$ cat config.mk
export PLATFORM = asap7
export DESIGN_NAME = sdr_16_arbiter
export DESIGN_NICKNAME = d
export VERILOG_FILES = /design/src/rtl/sdr_16_arbiter_pkg.sv /design/src/rtl/sdr_16_arbiter_rr_pick16.sv /design/src/rtl/sdr_16_arbiter.sv
export SDC_FILE = /design/constraint.sdc
export NUM_CORES = 1
export LEC_CHECK = 0
export BUFFER_PORTS_ARGS = -buffer_cell BUFx4_ASAP7_75t_R
export CAP_MARGIN = 20
export CORE_ASPECT_RATIO = 1.25
export CORE_MARGIN = 1
export CORE_UTILIZATION = 55
export CORNER = TC
export CTS_BUF_LIST = BUFx2_ASAP7_75t_R BUFx4_ASAP7_75t_R BUFx8_ASAP7_75t_R
export CTS_CLUSTER_SIZE = 10
export DETAILED_ROUTE_END_ITERATION = 6
export PLACE_DENSITY = 0.77
export SLEW_MARGIN = 20
export SYNTH_ARGS = -nofsm -noshare
export SYNTH_HDL_FRONTEND = slang
export SYNTH_HIERARCHICAL = 1
export SYNTH_MINIMUM_KEEP_SIZE = 0
export SYNTH_SLANG_ARGS = --single-unit
$ cat constraint.sdc
# times in ps, capacitances in fF
create_clock -name sdram_clk -period 940 [get_ports sdram_clk]
set_input_delay 282 -clock sdram_clk [delete_from_list [all_inputs] [get_ports sdram_clk]]
set_output_delay 282 -clock sdram_clk [all_outputs]
set_load 5 [all_outputs]
$ cat src/rtl/sdr_16_arbiter_pkg.sv
// Shared constants, arbitration state encoding and index helpers for the SDR arbiter.
// Latency: n/a (declarations only).
// Backpressure: n/a.
package sdr_16_arbiter_pkg;

    localparam int nr_fifo   = 16;
    localparam int nr_domain = 4;
    localparam int idx_w     = $clog2(nr_fifo);
    localparam int dom_w     = $clog2(nr_domain);

    // ARB: looking for a requester; OFFER: select presented to the controller;
    // BUSY: controller owns a transaction, select held at zero.
    typedef enum logic [1:0] {
        ARB   = 2'd0,
        OFFER = 2'd1,
        BUSY  = 2'd2
    } arb_state_t;

    // Each clock domain owns four consecutive FIFOs.
    function automatic logic [dom_w-1:0] fifo_domain(input logic [idx_w-1:0] idx);
        return idx[idx_w-1:idx_w-dom_w];
    endfunction

endpackage

$ cat src/rtl/sdr_16_arbiter_rr_pick16.sv
// Round-robin picker: first set request at or after the pointer, wrapping 15->0.
// Latency: purely combinational.
// Backpressure: none; the caller decides when to register the result.
module sdr_16_arbiter_rr_pick16
    import sdr_16_arbiter_pkg::*;
(
    input  logic [0:nr_fifo-1] req,
    input  logic [idx_w-1:0]   ptr,
    output logic [0:nr_fifo-1] gnt,
    output logic [idx_w-1:0]   idx,
    output logic               vld
);

    logic [idx_w-1:0] cand;

    // Scan the 16 positions starting at the pointer; the first hit wins.
    always_comb begin
        gnt  = '0;
        idx  = '0;
        vld  = 1'b0;
        cand = '0;
        for (int i = 0; i < nr_fifo; i++) begin
            cand = ptr + idx_w'(i);
            if (!vld && req[cand]) begin
                vld = 1'b1;
                idx = cand;
            end
        end
        gnt[idx] = vld;
    end

endmodule

$ cat src/rtl/sdr_16_arbiter.sv
// Round-robin FIFO select and periodic auto-refresh request for the 16-bit SDR control FSM.
// Latency: request -> select 1 cycle; taken -> select cleared 1 cycle; done -> next offer >= 2 cycles.
// Backpressure: an offer is held until sel_taken_i or withdrawal; refresh holds one pending request.
module sdr_16_arbiter
    import sdr_16_arbiter_pkg::*;
#(
    parameter int refresh_interval = 390,
    parameter int cnt_w            = 10
) (
    input  logic               sdram_clk,
    input  logic               sdram_rst,
    input  logic [0:nr_fifo-1] req_i,
    input  logic               sel_taken_i,
    input  logic               done_i,
    input  logic               cmd_aref_i,
    output logic [0:nr_fifo-1] fifo_sel_o,
    output logic [dom_w-1:0]   fifo_sel_domain_o,
    output logic               refresh_req_o,
    output logic               busy_o,
    output logic               refresh_overrun_o
);

    localparam logic [cnt_w-1:0] reload_val = cnt_w'(refresh_interval - 1);

    arb_state_t         state_q, state_nxt;
    logic [idx_w-1:0]   ptr_q, ptr_nxt;
    logic [idx_w-1:0]   gidx_q, gidx_nxt;
    logic [0:nr_fifo-1] sel_q, sel_nxt;
    logic [dom_w-1:0]   dom_q, dom_nxt;
    logic               busy_q;

    logic [0:nr_fifo-1] pick_gnt;
    logic [idx_w-1:0]   pick_idx;
    logic               pick_vld;

    logic [cnt_w-1:0]   refresh_cnt_q;
    logic               refresh_req_q;
    logic               refresh_overrun_q;
    logic               refresh_expire;

    sdr_16_arbiter_rr_pick16 u_pick (
        .req (req_i),
        .ptr (ptr_q),
        .gnt (pick_gnt),
        .idx (pick_idx),
        .vld (pick_vld)
    );

    // Arbitration state and registered select outputs; reset drops any offer or grant.
    always_ff @(posedge sdram_clk) begin
        if (sdram_rst) begin
            state_q <= ARB;
            ptr_q   <= '0;
            gidx_q  <= '0;
            sel_q   <= '0;
            dom_q   <= '0;
            busy_q  <= 1'b0;
        end else begin
            state_q <= state_nxt;
            ptr_q   <= ptr_nxt;
            gidx_q  <= gidx_nxt;
            sel_q   <= sel_nxt;
            dom_q   <= dom_nxt;
            busy_q  <= (state_nxt == BUSY);
        end
    end

    // Next-state logic; the select is zero outside OFFER so the controller never sees a stale grant.
    always_comb begin
        state_nxt = state_q;
        ptr_nxt   = ptr_q;
        gidx_nxt  = gidx_q;
        sel_nxt   = sel_q;
        dom_nxt   = dom_q;
        case (state_q)
            ARB: begin
                sel_nxt = '0;
                dom_nxt = '0;
                if (pick_vld) begin
                    state_nxt = OFFER;
                    sel_nxt   = pick_gnt;
                    dom_nxt   = fifo_domain(pick_idx);
                    gidx_nxt  = pick_idx;
                end
            end
            OFFER: begin
                // Taken beats a same-cycle withdrawal; the pointer only advances on a real grant.
                if (sel_taken_i) begin
                    state_nxt = BUSY;
                    ptr_nxt   = gidx_q + idx_w'(1);
                    sel_nxt   = '0;
                    dom_nxt   = '0;
                end else if (!req_i[gidx_q]) begin
                    state_nxt = ARB;
                    sel_nxt   = '0;
                    dom_nxt   = '0;
                end
            end
            BUSY: begin
                sel_nxt = '0;
                dom_nxt = '0;
                if (done_i) begin
                    state_nxt = ARB;
                end
            end
            default: begin
                state_nxt = ARB;
                sel_nxt   = '0;
                dom_nxt   = '0;
            end
        endcase
    end

    assign refresh_expire = (refresh_cnt_q == '0);

    // Free-running refresh timer: one pending request, a fresh expiry beats a same-cycle ack,
    // and an expiry on an unacknowledged request is flagged until reset.
    always_ff @(posedge sdram_clk) begin
        if (sdram_rst) begin
            refresh_cnt_q     <= reload_val;
            refresh_req_q     <= 1'b0;
            refresh_overrun_q <= 1'b0;
        end else begin
            if (refresh_expire) begin
                refresh_cnt_q <= reload_val;
                refresh_req_q <= 1'b1;
                if (refresh_req_q && !cmd_aref_i) begin
                    refresh_overrun_q <= 1'b1;
                end
            end else begin
                refresh_cnt_q <= refresh_cnt_q - cnt_w'(1);
                if (cmd_aref_i) begin
                    refresh_req_q <= 1'b0;
                end
            end
        end
    end

    assign fifo_sel_o        = sel_q;
    assign fifo_sel_domain_o = dom_q;
    assign busy_o            = busy_q;
    assign refresh_req_o     = refresh_req_q;
    assign refresh_overrun_o = refresh_overrun_q;

endmodule

$ cat asap7_excerpts/config.mk
# From asap7/config.mk (excerpt)
# The design's config.mk overrides what is set with ?=.
export DONT_USE_CELLS          = *x1p*_ASAP7* *xp*_ASAP7*
export DONT_USE_CELLS          += SDF* ICG*
export PLACE_DENSITY ?= 0.60
export MIN_ROUTING_LAYER       ?= M2
export MIN_CLK_ROUTING_LAYER   ?= M4
export MAX_ROUTING_LAYER       ?= M7
$ cat asap7_excerpts/tech.lef
# From asap7/lef/asap7_tech_1x_201209.lef (excerpt)
LAYER M2
  TYPE ROUTING ;
  DIRECTION HORIZONTAL ;
  WIDTH 0.018 ;
  PITCH 0.045 0.036 ;
END M2
LAYER M3
  TYPE ROUTING ;
  DIRECTION VERTICAL ;
  PITCH 0.036 ;
  WIDTH 0.018 ;
END M3
LAYER M4
  TYPE ROUTING ;
  DIRECTION HORIZONTAL ;
  PITCH 0.048 ;
  WIDTH 0.024 ;
END M4
LAYER M5
  TYPE ROUTING ;
  DIRECTION VERTICAL ;
  PITCH 0.048 ;
  WIDTH 0.024 ;
END M5
LAYER M6
  TYPE ROUTING ;
  DIRECTION HORIZONTAL ;
  PITCH 0.064 ;
  WIDTH 0.032 ;
END M6
LAYER M7
  TYPE ROUTING ;
  DIRECTION VERTICAL ;
  PITCH 0.064 ;
  WIDTH 0.032 ;
  TYPE ROUTING ;
  DIRECTION VERTICAL ;
END M7
# From asap7/lef/asap7sc7p5t_28_R_1x_220121a.lef (excerpt)
SITE asap7sc7p5t
  CLASS CORE ;
  SIZE 0.054 BY 0.270 ;
END asap7sc7p5t
$ cat asap7_excerpts/setRC.tcl
# From asap7/setRC.tcl (excerpt)
# kohm/um and fF/um, for estimates until the routed wires are extracted.
set_layer_rc -layer M2 -resistance 4.62311E-02 -capacitance 1.84542E-01
set_layer_rc -layer M3 -resistance 3.63251E-02 -capacitance 1.53955E-01
set_layer_rc -layer M4 -resistance 2.03083E-02 -capacitance 1.89434E-01
set_layer_rc -layer M5 -resistance 1.93005E-02 -capacitance 1.71593E-01
set_layer_rc -layer M6 -resistance 1.18619E-02 -capacitance 1.76146E-01
set_layer_rc -layer M7 -resistance 1.25311E-02 -capacitance 1.47030E-01
set_wire_rc -signal -resistance 3.23151E-02 -capacitance 1.73323E-01
set_wire_rc -clock -resistance 5.13971E-02 -capacitance 1.44549E-01
$ cat asap7_excerpts/cells.lib
/* Excerpt of the cell library that the flow read, with its values unchanged. Cells: for some kinds
   of gate, the type with the most instances after synthesis. Some cells of the worst setup path
   after synthesis are included. Delay tables are given for some arcs of that path, cut to the rows
   and columns near its slews and loads. Where several tables fit an arc's edges, the slowest sets
   its delay; tables that set no delay on this path are left out. Further tables are examples, with
   their first few index points only. All files have the units and conditions of the first. Other
   cells, attributes and tables are omitted. */
/* asap7/lib/NLDM/asap7sc7p5t_AO_RVT_TT_nldm_211120.lib.gz */
library (asap7sc7p5t_AO_RVT_TT_nldm_211120) {
  delay_model : table_lookup;
  capacitive_load_unit (1,ff);
  leakage_power_unit : "1pW";
  time_unit : "1ps";
  voltage_unit : "1V";
  input_threshold_pct_fall : 50;
  input_threshold_pct_rise : 50;
  nom_temperature : 25;
  nom_voltage : 0.7;
  output_threshold_pct_fall : 50;
  output_threshold_pct_rise : 50;
  slew_lower_threshold_pct_fall : 10;
  slew_lower_threshold_pct_rise : 10;
  slew_upper_threshold_pct_fall : 90;
  slew_upper_threshold_pct_rise : 90;
  operating_conditions (PVT_0P7V_25C) {
    process : 1;
    temperature : 25;
    voltage : 0.7;
  }
  lu_table_template (delay_template_7x7_x1) {
    variable_1 : input_net_transition;
    variable_2 : total_output_net_capacitance;
  }
  cell (AO32x1_ASAP7_75t_R) {
    area : 0.11664;
    pin (Y) {
      direction : output;
      function : "(A1 * A2 * A3) + (B1 * B2)";
      timing () {
        related_pin : "B2";
        timing_sense : positive_unate;
        timing_type : combinational;
        when : "(A1 * A2 * !A3 * B1)";
        cell_rise (delay_template_7x7_x1) {
          index_1 ("5, 10, 20");
          index_2 ("0.72, 1.44");
          values ( \
            "22.6965, 26.6416", \
            "23.8189, 27.7718", \
            "26.075, 30.023" \
          );
        }
      }
    }
    pin (A1) {
      direction : input;
      capacitance : 0.502399;
    }
    pin (A2) {
      direction : input;
      capacitance : 0.416872;
    }
    pin (A3) {
      direction : input;
      capacitance : 0.465327;
    }
    pin (B1) {
      direction : input;
      capacitance : 0.443051;
    }
    pin (B2) {
      direction : input;
      capacitance : 0.401133;
    }
  }
}
/* asap7/lib/NLDM/asap7sc7p5t_INVBUF_RVT_TT_nldm_220122.lib.gz */
library (asap7sc7p5t_INVBUF_RVT_TT_nldm_211120) {
  lu_table_template (delay_template_7x7_x1) {
    variable_1 : input_net_transition;
    variable_2 : total_output_net_capacitance;
  }
  cell (BUFx6f_ASAP7_75t_R) {
    area : 0.1458;
    pin (Y) {
      direction : output;
      function : "A";
      timing () {
        related_pin : "A";
        timing_sense : positive_unate;
        timing_type : combinational;
        cell_rise (delay_template_7x7_x1) {
          index_1 ("20, 40");
          index_2 ("2.88, 5.76, 11.52, 23.04");
          values ( \
            "19.7255, 22.1322, 26.3731, 34.3126", \
            "24.7103, 27.1907, 31.4782, 39.4574" \
          );
        }
      }
    }
    pin (A) {
      direction : input;
      capacitance : 1.20287;
    }
  }
  cell (INVx1_ASAP7_75t_R) {
    area : 0.04374;
    leakage_power () {
      value : 51.1588;
    }
    pin (Y) {
      direction : output;
      function : "!A";
    }
    pin (A) {
      direction : input;
      capacitance : 0.619928;
    }
  }
  cell (INVx4_ASAP7_75t_R) {
    area : 0.08748;
    pin (Y) {
      direction : output;
      function : "!A";
      timing () {
        related_pin : "A";
        timing_sense : negative_unate;
        timing_type : combinational;
        cell_rise (delay_template_7x7_x1) {
          index_1 ("80, 160");
          index_2 ("2.88, 5.76");
          values ( \
            "20.1329, 27.3178", \
            "27.1464, 37.1948" \
          );
        }
      }
    }
    pin (A) {
      direction : input;
      capacitance : 2.33645;
    }
  }
}
/* asap7/lib/NLDM/asap7sc7p5t_OA_RVT_TT_nldm_211120.lib.gz */
library (asap7sc7p5t_OA_RVT_TT_nldm_211120) {
  lu_table_template (delay_template_7x7_x1) {
    variable_1 : input_net_transition;
    variable_2 : total_output_net_capacitance;
  }
  power_lut_template (power_template_7x7_x1) {
    variable_1 : input_transition_time;
    variable_2 : total_output_net_capacitance;
  }
  cell (OA211x2_ASAP7_75t_R) {
    area : 0.11664;
    leakage_power () {
      value : 158.446;
    }
    pin (Y) {
      direction : output;
      function : "(A1 * B * C) + (A2 * B * C)";
      timing () {
        related_pin : "B";
        timing_sense : positive_unate;
        timing_type : combinational;
        when : "(A1 * !A2 * C)";
        cell_rise (delay_template_7x7_x1) {
          index_1 ("5, 10, 20");
          index_2 ("1.44, 2.88");
          values ( \
            "26.8818, 31.0281", \
            "28.1596, 32.3016", \
            "30.5514, 34.6914" \
          );
        }
      }
      internal_power () {
        related_pin : "C";
        when : "(!A1 * A2 * B)";
        rise_power (power_template_7x7_x1) {
          index_1 ("5, 10, 20");
          index_2 ("1.44, 2.88");
          values ( \
            "0.182451, 0.188444", \
            "0.18054, 0.186668", \
            "0.179179, 0.184837" \
          );
        }
      }
    }
    pin (A1) {
      direction : input;
      capacitance : 0.488092;
    }
    pin (A2) {
      direction : input;
      capacitance : 0.516908;
    }
    pin (B) {
      direction : input;
      capacitance : 0.393812;
    }
    pin (C) {
      direction : input;
      capacitance : 0.404454;
    }
  }
}
/* asap7/lib/NLDM/asap7sc7p5t_SIMPLE_RVT_TT_nldm_211120.lib.gz */
library (asap7sc7p5t_SIMPLE_RVT_TT_nldm_211120) {
  lu_table_template (delay_template_7x7_x1) {
    variable_1 : input_net_transition;
    variable_2 : total_output_net_capacitance;
  }
  cell (AND2x2_ASAP7_75t_R) {
    area : 0.08748;
    leakage_power () {
      value : 149.786;
    }
    pin (Y) {
      direction : output;
      function : "(A * B)";
    }
    pin (A) {
      direction : input;
      capacitance : 0.483326;
    }
    pin (B) {
      direction : input;
      capacitance : 0.526322;
    }
  }
  cell (AND5x2_ASAP7_75t_R) {
    area : 0.2916;
    pin (Y) {
      direction : output;
      function : "(A * B * C * D * E)";
      timing () {
        related_pin : "A";
        timing_sense : positive_unate;
        timing_type : combinational;
        cell_rise (delay_template_7x7_x1) {
          index_1 ("5, 10, 20");
          index_2 ("5.76, 11.52");
          values ( \
            "40.812, 53.9419", \
            "41.8915, 55.0147", \
            "44.4316, 57.5527" \
          );
        }
      }
    }
    pin (A) {
      direction : input;
      capacitance : 0.997415;
    }
    pin (B) {
      direction : input;
      capacitance : 0.948971;
    }
    pin (C) {
      direction : input;
      capacitance : 0.977818;
    }
    pin (D) {
      direction : input;
      capacitance : 0.947618;
    }
    pin (E) {
      direction : input;
      capacitance : 0.934934;
    }
  }
  cell (NAND2x1_ASAP7_75t_R) {
    area : 0.08748;
    leakage_power () {
      value : 91.2355;
    }
    pin (Y) {
      direction : output;
      function : "(!A) + (!B)";
      timing () {
        related_pin : "A";
        timing_sense : negative_unate;
        timing_type : combinational;
        cell_rise (delay_template_7x7_x1) {
          index_1 ("5, 10");
          index_2 ("0.72, 1.44");
          values ( \
            "10.3771, 13.3413", \
            "12.0925, 15.154" \
          );
        }
      }
    }
    pin (A) {
      direction : input;
      capacitance : 0.990183;
    }
    pin (B) {
      direction : input;
      capacitance : 0.990331;
    }
  }
}
# The excerpt's cells in the synthesized netlist
# synth_cell_usage
lib_cell	count	total_area_um2
INVx1	62	2.712
OA211x2	44	5.132
AND2x2	44	3.849
NAND2x1	44	3.849
AO32x1	23	2.683
BUFx6f	6	0.875
AND5x2	1	0.292
INVx4	1	0.087
other types (39)	330	43.900
all cells	555	63.379

# Cell delays on the worst setup path before layout
# Ideal clock, no wire load.
# synth_path_start
path_kind	input -> register
port_arrival_ps	282.0
# synth_arcs
lib_cell	arc	edge_in_out	input_transition_ps	fanout	load_cap_fF	arc_delay_ps
NAND2x1	A->Y	fall->rise	0.0	2	0.79	8.9
OA211x2	B->Y	rise->rise	13.2	5	2.61	32.3
OA33x2	A1->Y	rise->rise	19.5	4	2.50	32.9
AND2x2	B->Y	rise->rise	17.7	5	4.02	29.5
AND4x2	D->Y	rise->rise	22.8	3	2.38	41.9
BUFx6f	A->Y	rise->rise	21.3	10	6.33	22.9
AND5x2	A->Y	rise->rise	13.8	4	2.95	36.4
AND2x4	B->Y	rise->rise	23.2	1	0.57	21.3
AO21x2	B->Y	rise->rise	7.1	2	2.00	17.7
AOI211x1	A2->Y	rise->fall	14.3	9	6.66	52.0
INVx4	A->Y	fall->rise	92.4	9	5.03	26.9
AND3x2	B->Y	rise->rise	31.7	1	0.48	31.2
AND2x2	A->Y	rise->rise	11.5	1	0.40	18.6
AO32x1	B2->Y	rise->rise	7.8	1	0.56	22.4
# synth_capture
t_arrival_ps	676.8
required_time_ps	919.5
slack_ps	242.7

==> metrics <==
first-pass GRT wire length 2.32 mm; Max rail drop VDD 0.846 mV; Initial Util 0.558; Leak Pwr 62.7 nW; Die H 14.0 µm; pre-CTS setup slack 168 ps; Seq/Total Area, Yosys 0.184; largest area contributor in the netlist DFFHQNx1; FP Rows 44; root buffer cell BUFx4; setup TNS 0 ps; global route overflow 0; share of layout cells above drive strength 1 0.408; final net count 599; wire per inst 2.21 µm; All-Layer GR Usage 0.108; largest net degree at the start of global routing 48; cells resized by post-CTS repair 0; TritonRoute pass-1 iters 4; CP required 982 ps; fillers 617; Tot Pwr 0.245 mW; antenna-violating nets left 0; Vias/cell 8.26; chip width 11.6 µm; Worst Max-Slew Pin Slew 205 ps; Yosys reg bits 40; max-cap violation count 0; max-slew violation count 0; # hold bufs at CTS 0; RD Place Congestion 0.624; Final period util 0.763; largest stage delay on the critical path 59 ps; top post-synthesis cells by area DFFHQNx1 (18%), OA211x2 (8.1%), AND2x2 (6.1%); detailed placement HPWL 1.15 mm; FF-to-FF setup slack 248 ps; CTS tree done; die footprint 162 µm²; Clock transition at path regs 23 ps; Final Critical Period 717 ps; number of buffers added on ports 41; IO Pins 42; worst-path fanout max 12; final hold violations 0; Ys Warns 33; via count 5,500; top cell type's share of synthesized area 0.184; Initial DRC Count 217; CP Capture Type register; Max Freq 1.39 GHz; Worst Setup Path Type in -> reg; CTS buffer count 5; RSZ-0062 raised after global routing no; Syn Area/Cell 0.114 µm²; clock skew 3.38 ps; status complete, no violations; Worst-Skew Late Latency 56 ps; Post-Syn Nets 576; Worst setup SP type input port; Distinct cells, synth 47; Final WS setup 223 ps; DR DRC count 0; H-tree depth 2; Worst Hold Slack 55.1 ps; Post-Syn Instances 555; Post-synth ARST share 0; setup violators final 0; clock sink count 40; Final Routed Wirelength 1.47 mm; Area Overhead vs Synth 7.43%; Rel. slew slack 0.358; vias in the first global route 4,926; CP max stage cell AND4x2; crit-path cells BUFx4 > NAND2x1 > OA211x2 > OA33x2 > AND2x2 > AND4x2 > AND4x2 > AO221x1 > AO221x1 > AOI211x1 > INVx4 > AND3x2 > AND2x2 > AO32x1; crit path DAT 759 ps; PD cells 3610 nW/µm²; Post CTS Setup Buffer Count 0; Hold Path Class reg -> reg; clk buf depth 2; Core ar. 114 µm²; Synth Flop Type DFFHQNx1; ANT cells 0; cell area after synthesis 63.4 µm²
worst paths after layout:
kind / start / to / depth (start not counted)
setup / recovery: req_i[11] / fifo_sel_o[10] / 14
hold reg to reg: refresh_overrun_o / refresh_overrun_o / 1
setup reg to reg: ptr_q[1] / fifo_sel_o[10] / 15
hold / removal: refresh_overrun_o / refresh_overrun_o / 1
logic make-up after synthesis:
| kind of cell | Yosys count | share of synthesized area |
|---|---|---|
| AO/OA/AOI/OAI | 182 | 0.342 |
| flip-flops | 40 | 0.184 |
| AND/OR/NAND/NOR | 221 | 0.334 |
| XOR/XNOR | 18 | 0.0460 |
| buffers and inverters | 94 | 0.0936 |
cells in the mapped netlist, types with 11 or more instances:
| cell | instances |
|---|---|
| INVx1 | 62 |
| AND2x2 | 44 |
| NAND2x1 | 44 |
| OA211x2 | 44 |
| DFFHQNx1 | 40 |
| AND3x1 | 29 |
| OA21x2 | 27 |
| OR3x1 | 26 |
| AO21x1 | 23 |
| AO32x1 | 23 |
| NOR2x1 | 19 |
| OA33x2 | 14 |
| BUFx2 | 13 |
| XNOR2x2 | 11 |
metal layers:
layer / share of wire / global-route usage / wire length, µm
M7: 0 / 0 / 0
M6: 0 / 0 / 0
M5: 0.033 / 0.0291 / 48
M4: 0.090 / 0.0177 / 132
M3: 0.55 / 0.251 / 809
M2: 0.33 / 0.221 / 483
placed cells by master, fill, tap and decap left out, types with 3 or more instances in the layout:
cell / instances
OR2x2: 9
NOR2x1: 19
AND4x1: 7
AOI211x1: 5
AND2x4: 3
OR3x1: 26
INVx2: 5
OAI21x1: 10
AO221x1: 6
AND3x1: 29
INVx1: 61
AND5x1: 4
BUFx4: 46
AO22x1: 7
OA33x2: 14
AND3x2: 10
DFFHQNx1: 40
AND2x2: 44
NOR3x1: 5
AO32x1: 23
OR4x1: 10
XNOR2x2: 11
BUFx3: 3
NAND2x1: 44
OA21x2: 27
AND4x2: 3
AOI22x1: 6
NAND3x1: 4
AOI21x1: 9
OA211x2: 44
AO21x1: 23
XOR2x2: 5
flip-flops by register name, summed over array words and instances, names as in the netlist:
name and flops:
refresh_overrun_o 1, gidx_q 4, fifo_sel_domain_o 2, ptr_q 4
fifo_sel_o 16, refresh_cnt_q 10, refresh_req_o 1, state_q 2
per-stage QoR:
stage / area, µm² / utilization / std cells
after CTS: 68.1 / 0.600 / 666
after detailed placement: 67.4 / 0.594 / 659
after global placement: 67.4 / 0.594 / 659
final: 68.1 / 0.600 / 666
after global routing: 68.1 / 0.600 / 666
after floorplan: 63.4 / - / 555
cell type report:
class | count | area [µm²] | share of cell area
Clock inverter | 1 | 0.0583 | 0.000857
Inverter | 66 | 2.99 | 0.0439
Timing Repair Buffer | 44 | 4.45 | 0.0653
Multi-Input combinational cell | 421 | 45.8 | 0.672
Clock buffer | 6 | 0.583 | 0.00857
Sequential cell | 40 | 11.7 | 0.171
Tap cell | 88 | 2.57 | 0.0377
power by group:
group	internal [mW]	switching, mW
clock	0.0110	0.0157
combinational	0.0699	0.0871
sequential	0.0577	0.00415
total	0.139	0.107
critical path: cells and delay by family:
kind	cells	cell delay [ps]
AND/OR/NAND/NOR	6	212
AO/OA/AOI/OAI	6	201
buffers and inverters	2	57
Power figures use the tool's default switching activity.
